[src/rtl/button_press_gen.sv]
// Turns a requested press count into clean button press/release pulses and tracks the predicted toggle state.
// Optional `define BUTTON_GEN_FEEDBACK_EN adds a stateful_button input and a sticky mismatch output.
module button_press_gen #(
    parameter int PRESS_CYCLES   = 2,
    parameter int RELEASE_CYCLES = 2,
    parameter int CNT_W          = 4
) (
    input  logic             clk,
    input  logic             rst,
    input  logic             req_valid,
    output logic             req_ready,
    input  logic [CNT_W-1:0] req_presses,
    output logic             button,
    output logic             busy,
    output logic             done,
`ifdef BUTTON_GEN_FEEDBACK_EN
    input  logic             stateful_button,
    output logic             mismatch,
`endif
    output logic             model_state
);

    localparam int PH_MAX = (PRESS_CYCLES > RELEASE_CYCLES) ? PRESS_CYCLES : RELEASE_CYCLES;
    localparam int PH_W   = (PH_MAX > 1) ? $clog2(PH_MAX) : 1;
    localparam logic [PH_W-1:0] PRESS_LAST   = PH_W'(PRESS_CYCLES - 1);
    localparam logic [PH_W-1:0] RELEASE_LAST = PH_W'(RELEASE_CYCLES - 1);

    typedef enum logic [1:0] {IDLE, PRESS, RELEASE, DONE} state_t;

    state_t           state;
    logic [PH_W-1:0]  phase;
    logic [CNT_W-1:0] remaining;

    // NOTE: every register here is updated with <= so all state moves together on the edge;
    // blocking assignments would let later statements see half-updated values.
    always_ff @(posedge clk or posedge rst) begin
        if (rst) begin
            state       <= IDLE;
            phase       <= '0;
            remaining   <= '0;
            req_ready   <= 1'b1;
            button      <= 1'b0;
            busy        <= 1'b0;
            done        <= 1'b0;
            model_state <= 1'b0;
`ifdef BUTTON_GEN_FEEDBACK_EN
            mismatch    <= 1'b0;
`endif
        end else begin
            case (state)
                IDLE: begin
                    if (req_valid && req_ready) begin
                        req_ready <= 1'b0;
                        phase     <= '0;
`ifdef BUTTON_GEN_FEEDBACK_EN
                        mismatch  <= 1'b0;
`endif
                        if (req_presses != '0) begin
                            state       <= PRESS;
                            remaining   <= req_presses;
                            button      <= 1'b1;
                            busy        <= 1'b1;
                            model_state <= ~model_state;
                        end else begin
                            state <= DONE;
                            done  <= 1'b1;
                        end
                    end
                end
                PRESS: begin
                    if (phase == PRESS_LAST) begin
                        phase  <= '0;
                        state  <= RELEASE;
                        button <= 1'b0;
                    end else begin
                        phase <= phase + 1'b1;
                    end
                end
                RELEASE: begin
                    if (phase == RELEASE_LAST) begin
                        phase     <= '0;
                        remaining <= remaining - 1'b1;
`ifdef BUTTON_GEN_FEEDBACK_EN
                        if (stateful_button != model_state)
                            mismatch <= 1'b1;
`endif
                        // remaining==1 here means the press just finished was the last one
                        if (remaining == CNT_W'(1)) begin
                            state <= DONE;
                            busy  <= 1'b0;
                            done  <= 1'b1;
                        end else begin
                            state       <= PRESS;
                            button      <= 1'b1;
                            model_state <= ~model_state;
                        end
                    end else begin
                        phase <= phase + 1'b1;
                    end
                end
                DONE: begin
                    state     <= IDLE;
                    done      <= 1'b0;
                    req_ready <= 1'b1;
                end
                default: state <= IDLE;
            endcase
        end
    end

endmodule
[config.mk]
export PLATFORM = ihp-sg13g2
export DESIGN_NAME = button_press_gen
export DESIGN_NICKNAME = d
export VERILOG_FILES = /design/src/rtl/button_press_gen.sv
export SDC_FILE = /design/constraint.sdc
export NUM_CORES = 1
export LEC_CHECK = 0
export CAP_MARGIN = 20
export CORE_MARGIN = 24
export CORE_UTILIZATION = 30
export DETAILED_ROUTE_END_ITERATION = 8
export DONT_BUFFER_PORTS = 1
export GPL_ROUTABILITY_DRIVEN = 0
export PLACE_DENSITY = 0.55
export SLEW_MARGIN = 20
export SYNTH_ARGS = -nofsm -noshare
export SYNTH_HDL_FRONTEND = slang
export SYNTH_SLANG_ARGS = --single-unit
[constraint.sdc]
create_clock -name clk -period 2.63 [get_ports clk]
set_clock_uncertainty 0.1 [all_clocks]
set_input_delay 0 -clock clk [delete_from_list [all_inputs] [get_ports clk]]
set_output_delay 0 -clock clk [all_outputs]
set_load 0.02 [all_outputs]
After elaboration in Yosys (flattened, before gate mapping)
Cells that the tools add are included.
- register bits after elaboration: 12
- word-level logic and storage cells: 72
- add/sub/neg operators: 2
- eq/ne operators: 11
- muxes and demuxes: 33
- bitwise operators: 1
- reduce and logical (&&, ||, !) cells: 17
- operators with widths (kind ; number):
    $mux W1 ; 17
    $reduce_and A5 Y1 ; 3
    $ne A2 B2 Y1 const B ; 7
    $mux W4 ; 3
    $mux W2 ; 5
    $pmux W1 S2 ; 4
    $pmux W2 S4 ; 1
    $pmux W4 S2 ; 1
    $pmux W1 S3 ; 2
    $reduce_and A6 Y1 ; 1
    $reduce_bool A2 Y1 ; 3
    $reduce_bool A3 Y1 ; 2
    $eq A2 B2 Y1 const B ; 2
    $eq A4 B1 Y1 const B ; 1
    $reduce_and A2 Y1 ; 2
    $reduce_and A4 Y1 ; 1
    $reduce_bool A4 Y1 ; 1
    $sub A4 B1 Y4 const B ; 1
    $reduce_and A3 Y1 ; 1
    $eq A2 B1 Y1 const B ; 1
    $logic_not A2 Y1 ; 1
    $reduce_or A2 Y1 ; 1
    $add A1 B1 Y1 const B ; 1
    $logic_and A1 B1 Y1 ; 1
    $not A1 Y1 ; 1

Logic depth before layout (Yosys ltp)
Gate-level depths: netlist of run 1.
- word-level depth: 4
- mapped depth: 5
- gate-level depth less buffers: 4

Least setup slack after synthesis of run 1
OpenSTA, ideal clock, no wires.
- kind: reg-to-reg
- start point: register state[1]
- end point: register remaining[2]
- setup time: 117 ps
- arrival time: 754 ps
- data required time: 2413 ps
- setup slack: 1660 ps
- cell stages (with the launch flop): 5
- path buffers: 1
- period minus slack after synthesis: 970 ps
- cell sequence: dfrbpq_1 -> buf_8 -> nor4_2 -> nand2b_1 -> a21o_1
- longest elaborated chain between the ends: 3
- elaborated cells between the ends (all ways): 8
- classes of those cells: 4 x eq/ne; 1 x mux; 3 x reduce/logical
- RTL lines (what ; RTL line ; text):
    start: declaration ; 30 ; state_t state;
    start signal: assignment ; 38 ; state <= IDLE;
    start signal: assignment ; 59 ; state <= PRESS;
    start signal: assignment ; 65 ; state <= DONE;
    $eq A2 B2 Y1 / $logic_not A2 Y1 (equally long branches) ; 50 ; case (state)
    $ne A2 B2 Y1 (no line) / $reduce_bool A2 Y1 (equally long branches) ; - ;
    $reduce_and A4 Y1 (no line) ; - ;
    end signal: assignment ; 60 ; remaining <= req_presses;
    end signal: assignment ; 82 ; remaining <= remaining - 1'b1;
    end: declaration ; 32 ; logic [CNT_W-1:0] remaining;
Several ways; a longest one is shown, not always the timed one.
A chain may end at the register's enable or synchronous reset.

Final worst setup path of run 1
- start point: register state[0]
- end point: register remaining[3]
Same word-level chain as after synthesis.

==> impl_summary.md, run 1 <==
Route
Detailed routing inserted a total of 587 vias. The number of violations reported at the end of detailed-routing iteration 0 is 46. The post-route DRC violation count is 0. The routed wirelength normalized by instance count is 26.1 um.

The final antenna-violating net count is 0. The first TritonRoute pass finished after 4 iterations. The mean number of vias per cell is 6.38. The final wirelength is 2400 um.

Logic synthesis
The biggest area contributor in the post-synthesis netlist is dfrbpq_1. The synthesized netlist contains 23 unique library cells. The combined area of all synthesized cells is 1270 um2. The synthesized netlist devotes 16.1% of its cell area to compound gates. By area the synthesized netlist is led by dfrbpq_1, o21ai_1, a21oi_1. After synthesis the netlist holds a flip-flop and latch count of 12. In the synthesized netlist the dominant register cell turns out to be dfrbpq_1. Counting instances in the post-synthesis netlist gives the leading cell types as dfrbpq_1, inv_1, o21ai_1. Sequential cells were found to cover 46.3% of the synthesized design area. When the netlist entered floorplanning its net count stood at 89. After synthesis, the largest family of logic cells by area is simple AND/OR/NAND/NOR gates. The post-synthesis cell count is 82. dfrbpq_1 is the most common cell in the netlist. Dividing the synthesized area by the synthesized cell count gives 15.5 um2. The number of warnings issued by yosys is 1. The multiplexer share of the synthesized area is 2.86%. The synthesized design devotes to its leading area cell type 46.3% of total area. The synthesized-area fraction occupied by and/or/nand/nor cells is 26.3%.

The synthesized-area fraction occupied by xor and xnor cells is 1.14%.

Floorplanning
The tap cell count is 0. The floorplan step set the die width to 113 um. The floorplan step defined a die boundary enclosing 12,800 um2. The core outline area is 3920 um2. The floorplan die height is 113 um. In this run the core area contains 16 standard-cell rows. The count of pins on the block boundary is 12. Once the floorplan was initialized, standard cells occupied 32.4% of the core.

Finish
The repair_antennas step left the layout with diodes totalling 0. Summing all multi-input logic gate instances after layout gives 590 um2. From synthesis to final layout, the design area changed by 8.57%. The share of post-route cells with drive strength above 1 is 6.52%. The sequential cell area in the final layout is 588 um2.

The total number of nets in the final design is 101. The utilization after layout is 35.2%. The filler cells instantiated in the layout total 268.

GRT
The number of antenna violations at the first check in global routing is 0. The first global-routing pass estimated 3880 um of wire. The via count of the first global-routing pass is 621. Entering global routing, the biggest net connects 9 pins.

The global route total overflow is 0. Global routing used 2.92% of the available tracks across all layers.

Timing
The final critical path takes up 46.6% of the cycle. Setup repair after global routing left no endpoint under its margin. Setup violations remaining at the end of the flow were counted as 0. The timing-limited maximum frequency is 816 MHz. The final hold violation count is 0. The number of max-fanout violations in the final report was 0. The worst pin sits at a relative slew slack of 87.0%.

The smallest clock period supported by the final layout is computed as 1220 ps. The final setup TNS is 0 ps. The transition time at the pin with the least slew margin is 326 ps. The count of final max-slew check failures is 0.

Worst setup path
The type of the worst setup path is flip-flop to flip-flop. The number of cells on the worst reg-to-reg path is 4. The endpoint identified for the worst register-to-register timing path is remaining[3]. The data arrival time at the worst-slack endpoint is 1180 ps. The kind of end point of the critical path is a flip-flop. The cell with the largest stage delay on the worst path is nor4_2. The critical path goes through buf_1 > nor4_2 > nand2b_1 > a21o_1. In this run the critical register-to-register path is launched from state[0]. In this design, the stage delay of the slowest critical-path cell is 340 ps. The startpoint kind of the worst setup timing path is a flip-flop. Across all register-to-register paths, the minimum setup slack is 1410 ps.

STA puts the critical path data required time at 2590 ps. The largest fanout of any net on the critical path is 8.

Hold path
The startpoint identified for the worst hold timing path is req_valid. The worst hold path was traced through 3 stages. The path with the worst hold slack has its endpoint at state[1]. The path class of the tightest hold or removal check is input port to flip-flop.

Clock network
The total CTS buffers is 3. TritonCTS built the clock tree. The number of sinks handled by clock tree synthesis is 12. The clock latency on the worst-skew pair is 170 ps. After clock tree synthesis, the repair step resized 0 gates. The clock tree buffer depth is 2.

The H-tree level count is 1. The clock transition at the registers of the reported paths is 70 ps. The tree is rooted in a buf_2.

After clock tree synthesis, the flow added hold-fix buffers numbering 6. The buffers inserted during post-CTS setup optimization is 0.

Job
The max capacitance violation total is 0.

Power
The maximum resistive drop on vdd is 5010 uV. The leakage dissipation is 162 nW. The power per cell area is 554 nW/um2.

Outcome
The run finished with clean final reports.

Place
The number of port buffers is 0. The post-detailed-placement half-perimeter wirelength is 1850 um.
## report_power, final
group          switching [mW]  internal, mW  total [mW]
Clock                  0.0361        0.0228      0.0591
Combinational           0.144         0.116       0.260
Sequential             0.0723         0.373       0.445
## worst max-delay path by stage
stage / start / slack (ps) / endpoint
after detailed placement: state[0] / 1440 / remaining[3]
after CTS: state[0] / 1410 / remaining[3]
after global routing: state[0] / 1340 / remaining[3]
after floorplan: state[1] / 1660 / remaining[2]
after global placement: state[0] / 1480 / remaining[2]
final: state[0] / 1410 / remaining[3]
## layout by cell type, fill, tap and decap left out, types with 2 or more instances in the layout
cell,Yosys,final
dfrbpq_1,12,12
inv_1,10,10
o21ai_1,10,10
a21oi_1,7,7
nand2_1,7,7
nor2_1,6,6
dlygate4sd3_1,0,6
nor2b_1,4,4
nor3_1,4,4
nand2b_1,4,4
buf_2,0,3
buf_1,0,3
nor4_2,2,2
mux2_1,2,2
a21o_1,2,2
and3_1,2,2
## cell type report
type | count | area share (%)
Clock buffer | 3 | 1.97
Timing Repair Buffer | 9 | 8.68
Inverter | 10 | 3.95
Sequential cell | 12 | 42.6
Multi-Input combinational cell | 58 | 42.8
## routing by layer
layer   up-vias  routed length, um  track usage, %
Metal1      310                  -               -
Metal2      273               1290            7.13
Metal3        4               1090            4.80
Metal4        0                 23               0
Metal5        -                  0               0
## cell families after synthesis
kind of cell           after synthesis
flip-flops                          12
AND/OR/NAND/NOR                     34
XOR/XNOR                             1
AO/OA/AOI/OAI                       21
multiplexers                         2
buffers and inverters               12
## state kept, by name, indices dropped and copies added, names as in the netlist
name	cells
remaining	4
req_ready	1
done	1
model_state	1
state	2
button	1
busy	1
phase	1
## metrics by stage
step / total power [mW] / cell area (um2) / std cells / setup slack, ps / hold slack (ps)
6_report: 0.764 / 1380 / 92 / 1410 / 36.5
5_1_grt: 0.820 / 1380 / 92 / 1340 / 39.3
4_1_cts: 0.770 / 1380 / 92 / 1410 / 30.6
3_5_place_dp: 0.700 / 1250 / 83 / 1440 / 33.3
3_3_place_gp: 0.704 / 1250 / 83 / 1480 / 32.2
2_1_floorplan: 0.657 / 1270 / 82 / 1660 / 24.8
## critical path, delay by kind of cell (launching register included)
kind / cells / cell delay [ps]
AOI/OAI and AO/OA: 1 / 120
and+or+nand+nor: 2 / 510
buffers and inverters: 1 / 160
DFF: 1 / 220
Note: power is estimated with default switching activity, not from simulation.
==> inputs of run 2 (changes only) <==
clock period = 1.2 ns   (was 2.63 ns; I/O delays follow)
==> run 2 against run 1 <==
  * Die area did not move
  * Worst hold slack got worse by 36 ps
  * Cell area fell by 0.13%
  * Via count fell by 2.9%
  * Combinational power rose by 120%
  * Register-to-register slack got worse by 1200 ps
  * Sequential cell count did not move
  * Critical path depth rose by 2
  * Clock power rose by 110%
  * Wire length fell by 3.4%
  * Setup slack got worse by 1300 ps
  * Largest cell class unchanged
==> impl_summary.md, run 2 (synthesized netlist as in run 1, its figures left out) <==
Floorplanning
The starting utilization of the core area came to 32.4% (unchanged). The overall die area is 12,800 um2 (unchanged). The tap cell count is 0 (unchanged). The die outline width was 113 um (unchanged). The floorplan die height is 113 um (unchanged).

The core outline area is 3920 um2 (unchanged). The count of pins on the block boundary came to 12 (unchanged). The floorplan row count is 16 (unchanged).

Worst setup path
The slack of the worst reg-to-reg path came to 180 ps (was 1410 ps). The combined buffer and inverter count along the critical path is 2 (was 1). The logic depth of the worst register-to-register path was 5 (was 4).

The type of the worst setup path was input port to flip-flop (was flip-flop to flip-flop). The required arrival time at the worst endpoint was 1140 ps (was 2590 ps). The kind of end point of the critical path is a flip-flop (unchanged). The delay contributed by the slowest stage of the critical path is 390 ps (was 340 ps).

The logic depth of the worst path, buffers included came to 6 (was 4). The cell type group with the largest total delay on the critical path is buffers and inverters (was simple AND/OR/NAND/NOR gates). The largest fanout of any net on the critical path is 7 (was 8). The cell with the largest stage delay on the worst path is dlygate4sd3_1 (was nor4_2). CP cell instances: dlygate4sd3_1 > nor4_2 > nor4_2 > buf_1 > a21oi_1 > xnor2_1 (was buf_1 > nor4_2 > nand2b_1 > a21o_1). The most numerous cell on the critical path is nor4_2. The startpoint kind of the worst setup timing path is an input port (was flip-flop). The data arrival time at the worst-slack endpoint was 1010 ps (was 1180 ps).

Outcome
Status: complete, no violations (unchanged).

Timing
The worst setup margin came to 127 ps (was 1410 ps). The final setup TNS is 0 ps (unchanged). Static timing analysis puts the maximum clock frequency at 932 MHz. The worst hold slack after final layout is 0.673 ps (was 36.5 ps). The worst max-slew margin expressed relative to the limit came to 91.0% (was 87.0%). RSZ-0062 raised after global routing: false (unchanged). The transition time at the pin with the least slew margin is 224 ps (was 326 ps).

The number of max-fanout violations in the final report is 0 (unchanged). The final hold violation count came to 0 (unchanged). The count of final max-slew check failures is 0 (unchanged). The post-route minimum period is 1070 ps. Of the available clock period, the critical path in the final layout requires 89.4%. The final-report setup violation count is 0 (unchanged).

GRT
The global route total overflow is 0 (unchanged). The overall fraction of global-route tracks in use is 2.79% (was 2.92%). The via count of the first global-routing pass is 650 (was 621). The pin count of the biggest net entering global routing is 9 (unchanged). The wire length of the first global-routing pass is 3840 um (was 3880 um). The number of antenna violations at the first check in global routing came to 0 (unchanged).

Clock network
The clock latency on the worst-skew pair is 160 ps (was 170 ps). The TritonCTS clock tree is done (unchanged). The count of hold-fix buffers inserted at cts is 5 (was 6). The buffers inserted during post-CTS setup optimization is 0 (unchanged).

The number of resized instances in the post-cts repair step is 0 (unchanged). The H-tree level count is 1 (unchanged). The clock tree buffer depth is 2 (unchanged). The clock transition at the registers of the reported paths is 60 ps (was 70 ps). The buffer cell driving the clock tree root is buf_2 (unchanged). The total CTS buffers is 3 (unchanged). The number of sinks handled by clock tree synthesis is 12 (unchanged).

Route
The total via count after detailed routing is 570 (was 587). The mean number of vias per cell was 6.13 (was 6.38). The routed length on Metal4 is 0 um (was 23 um). The final antenna-violating net count is 0 (unchanged). The number of violations reported at the end of detailed-routing iteration 0 came to 27 (was 46). The final wirelength is 2320 um (was 2400 um).

The routed wirelength normalized by instance count is 25.0 um (was 26.1 um). The length of routed Metal3 wiring came to 1090 um (about the same). The wire length on Metal2 came to 1240 um (was 1290 um). The post-route DRC violation count is 0 (unchanged).

The number of iterations in the first detailed-routing pass is 2 (was 4).

Finish
The summed area of non-filler cells in the final layout is 1380 um2 (about the same). The share of post-route cells with drive strength above 1 is 6.45% (was 6.52%). The flip-flop count of the largest register, all copies and words added is 4 (unchanged). The antenna diode count is 0 (unchanged). The growth of design area from synthesis to finish is 8.43% (was 8.57%).

The final-layout fill cell count is 268 (unchanged). The most common cell after layout, fill and taps aside is dfrbpq_1 (unchanged). The total number of nets in the final design is 102 (was 101).

Registers with the most flip-flops: remaining x4, state x2 (unchanged). Highest-count cells in the layout ignoring fill and taps: dfrbpq_1, inv_1, o21ai_1, a21oi_1, nand2_1 (unchanged). The register containing the most flip-flops in the final layout is remaining (unchanged).

Job
The max capacitance violation total came to 0 (unchanged).

Place
The placed cell area was 1270 um2 (was 1250 um2). The worst slack after detailed placement came to 198 ps (was 1440 ps). The post-detailed-placement half-perimeter wirelength was 1860 um (was 1850 um). The number of port buffers was 0 (unchanged).

Power
The leakage dissipation was 161 nW (was 162 nW). The total chip power came to 1.67 mW (was 0.764 mW). The maximum resistive drop on vdd is 7980 uV (was 5010 uV).

The power per cell area is 1210 nW/um2 (was 554 nW/um2).

Hold path
The classification of the worst-slack hold path is input port to async pin (was input port to flip-flop).
-- run 2: cell types whose count changed in the layout (fill, tap and decap cells not counted) --
| cell | before | now |
|---|---|---|
| dlygate4sd3_1 | 6 | 5 |
| buf_1 | 3 | 5 |
-- run 2: metal layers --
layer,part of all wire (%),track usage (%)
Metal4,0,0
Metal3,47,4.69
Metal2,53,6.68
Metal5,0,0
-- run 2: stage by stage --
| step | util [%] | instances |
|---|---|---|
| final | 35.1 | 93 |
| after global routing | 35.1 | 93 |
| after CTS | 35.1 | 93 |
| after detailed placement | 32.4 | 85 |
| after global placement | 32.4 | 85 |
| after floorplan | - | 82 |
-- run 2: power breakdown --
group	switching [mW]	total, mW	internal [mW]
sequential	0.153	0.970	0.817
combinational	0.318	0.577	0.259
clock	0.0745	0.125	0.0500
total	0.546	1.67	1.13
-- run 2: final cells by class --
| class | instances | area [um2] | area share [%] |
|---|---|---|---|
| clock buffers | 3 | 27.2 | 1.98 |
| inverters | 10 | 54.4 | 3.95 |
| multi-input cells | 58 | 590 | 42.8 |
| flip-flops and latches | 12 | 588 | 42.7 |
| repair buffers | 10 | 118 | 8.56 |
-- run 2: final timing paths --
path | startpoint | to
hold reg to reg | req_ready | req_ready
min in group clk | req_valid | state[1]
setup reg to reg | state[1] | model_state
max in group asynchronous | rst | state[0]
setup / recovery | req_presses[1] | model_state
hold / removal | rst | button
==> inputs of run 3 (changes only) <==
==> constraint.sdc (replaced) <==
create_clock -name clk -period 1.2 [get_ports clk]
set_clock_uncertainty 0.1 [all_clocks]
set_input_delay 0 -clock clk [delete_from_list [all_inputs] [get_ports clk]]
set_output_delay 0 -clock clk [all_outputs]
set_load 0.1 [all_outputs]
==> run 3 against run 2 <==
  * Setup slack got worse by 0.76 ps
  * Global-route usage increased by 0.066 points
  * Sequential power decreased by 3.6%
  * Critical endpoint unchanged
  * Clock power about the same
  * Largest power group unchanged
  * Highest routed layer is now Metal4
==> impl_summary.md, run 3 (synthesized netlist as in run 1, its figures left out) <==
Worst setup path
The required arrival time at the worst endpoint is 1140 ps (about the same). The type of the worst setup path is input port to flip-flop (unchanged). The capture instance of the worst register-to-register path is remaining[1] (was model_state). The largest fanout of any net on the critical path came to 7 (unchanged). The kind of end point of the critical path is a flip-flop (unchanged). The logic depth of the worst register-to-register path is 4 (was 5). The startpoint kind of the worst setup timing path is an input port (unchanged). The data arrival time at the worst-slack endpoint is 1010 ps (about the same). The slack of the worst reg-to-reg path is 180 ps (about the same). The reg-to-reg startpoint is state[1] (unchanged).

Place
The total instance count after detailed placement was 89 (was 85). The post-detailed-placement half-perimeter wirelength is 1810 um (was 1860 um). The placed cell area is 1300 um2 (was 1270 um2). The number of port buffers is 0 (unchanged).

Route
The number of iterations in the first detailed-routing pass was 4 (was 2). The post-route DRC violation count was 0 (unchanged). The final antenna-violating net count is 0 (unchanged).

The total via count after detailed routing was 620 (was 570). The routed wirelength normalized by instance count came to 23.5 um (was 25.0 um). The number of violations reported at the end of detailed-routing iteration 0 came to 61 (was 27). The mean number of vias per cell was 6.33 (was 6.13).

The final wirelength is 2310 um (was 2320 um).

Job
The max capacitance violation total is 0 (unchanged).

Floorplanning
The tap cell count is 0 (unchanged). The floorplan row count is 16 (unchanged). The floorplan die height came to 113 um (unchanged).

The core outline area is 3920 um2 (unchanged). The die outline width is 113 um (unchanged). The starting utilization of the core area came to 32.4% (unchanged). The overall die area is 12,800 um2 (unchanged). The count of pins on the block boundary is 12 (unchanged).

Finish
Registers with the most flip-flops: remaining x4, state x2 (unchanged). The share of post-route cells with drive strength above 1 is 6.12% (was 6.45%). The antenna diode count is 0 (unchanged). The summed area of non-filler cells in the final layout was 1420 um2 (was 1380 um2). The total number of nets in the final design came to 107 (was 102). The register containing the most flip-flops in the final layout was remaining (unchanged). Highest-count cells in the layout ignoring fill and taps: dfrbpq_1, inv_1, o21ai_1, buf_1 (was dfrbpq_1, inv_1, o21ai_1, a21oi_1, nand2_1).

The final-layout fill cell count is 254 (was 268). The number of standard cells in the layout, taps in and fillers out was 98 (was 93). The most common cell after layout, fill and taps aside is dfrbpq_1 (unchanged). The growth of design area from synthesis to finish is 12.0% (was 8.43%).

The flip-flop count of the largest register, all copies and words added came to 4 (unchanged).

Outcome
Status: complete, no violations (unchanged).

Clock network
The H-tree level count is 1 (unchanged). The number of resized instances in the post-cts repair step came to 0 (unchanged). The total CTS buffers is 3 (unchanged).

The number of sinks handled by clock tree synthesis is 12 (unchanged). The clock transition at the registers of the reported paths is 70 ps (was 60 ps). The TritonCTS clock tree was done (unchanged). The buffers inserted during post-CTS setup optimization is 0 (unchanged). The clock tree buffer depth is 2 (unchanged). The buffer cell driving the clock tree root is buf_2 (unchanged). The clock latency on the worst-skew pair came to 160 ps (about the same).

Timing
The post-route minimum period was 1070 ps (about the same). The final setup TNS is 0 ps (unchanged). The final-report setup violation count is 0 (unchanged). The timing-limited maximum frequency came to 931 MHz (was 932 MHz). The ratio of final minimum period to clock period is 89.5% (was 89.4%). RSZ-0062 raised after global routing: false (unchanged).

The worst hold slack after final layout is 35.9 ps (was 0.673 ps). The worst max-slew margin expressed relative to the limit is 83.2% (was 91.0%). The count of final max-slew check failures is 0 (unchanged). The final hold violation count was 0 (unchanged).

The number of max-fanout violations in the final report was 0 (unchanged). The transition time at the pin with the least slew margin is 422 ps (was 224 ps).

GRT
The via count of the first global-routing pass is 701 (was 650). The pin count of the biggest net entering global routing came to 8 (was 9). The wire length of the first global-routing pass is 3960 um (was 3840 um). The number of antenna violations at the first check in global routing came to 0 (unchanged).

The global route total overflow came to 0 (unchanged). The overall fraction of global-route tracks in use is 2.86% (was 2.79%).

Power
The clock network fraction of total power is 6.6% (was 7.5%). The design internal power is 1.14 mW (was 1.13 mW). The logic gate share of total power is 44.5% (was 34.5%). The sequential share of power was 48.9% (was 58.0%).

The switching power is 0.765 mW (was 0.546 mW). The maximum resistive drop on vdd is 4550 uV (was 7980 uV). The power per cell area was 1340 nW/um2 (was 1210 nW/um2). The leakage dissipation is 162 nW (was 161 nW). The switching share of total power is 40.1% (was 32.7%).

Hold path
In this run the most critical hold path is launched from req_valid. For hold timing, the worst endpoint is state[1]. The classification of the worst-slack hold path is input port to flip-flop (was input port to async pin). Along the worst hold path, the cell count comes to 3.
## run 3: cell count changes in the layout (fill, tap and decap cells not counted)
cell	before	now
buf_1	5	9
dlygate4sd3_1	5	6
## run 3: power by group through the flow
stage          sequential (mW)  combinational [mW]  clock, mW
6_report                 0.935               0.849      0.126
5_1_grt                  0.962               0.938      0.144
4_1_cts                  0.933               0.857      0.131
3_5_place_dp             0.944               0.833          0
3_3_place_gp             0.940               0.844          0
2_1_floorplan             1.11               0.544          0
## run 3: per-stage QoR
step / utilization [%] / power, mW / setup slack, ps
after floorplan: - / 1.66 / 230
after global placement: 33.1 / 1.78 / 207
after detailed placement: 33.1 / 1.78 / 201
after CTS: 36.3 / 1.92 / 117
after global routing: 36.3 / 2.04 / 58.3
final: 36.3 / 1.91 / 126
## run 3: how the worst max path moves through the flow
| stage | start | endpoint | slack [ps] | cells after the start |
|---|---|---|---|---|
| final | req_presses[0] | model_state | 130 | 6 |
| after global routing | req_presses[0] | model_state | 60 | 6 |
| after CTS | req_presses[0] | model_state | 120 | 6 |
| after detailed placement | state[1] | remaining[1] | 200 | 4 |
| after global placement | state[0] | remaining[2] | 210 | 4 |
| after floorplan | state[1] | remaining[2] | 230 | 4 |
## run 3: area by class of cell
cell class | instances | area [um2] | area share, %
clock buffers | 3 | 27.2 | 1.91
flip-flops and latches | 12 | 588 | 41.3
repair buffers | 15 | 163 | 11.5
multi-input cells | 58 | 590 | 41.5
inverters | 10 | 54.4 | 3.83
## run 3: repair_timing
item / 4_1_cts / 5_1_grt
endpoints found under the setup margin: 0 / 0
hold buffers: 6 / 0
hold endpoints to repair: 13 / 0
## run 3: per-layer routing
layer	track usage (%)	routed length (um)
Metal2	6.68	1210
Metal3	4.92	1100
Metal4	0	3
Metal5	0	0
## run 3: critical path, cell delays in order
cell and delay, ps:
dlygate4sd3_1 400, nor4_2 190, nor4_2 80, buf_1 140, a21oi_1 100, xnor2_1 100
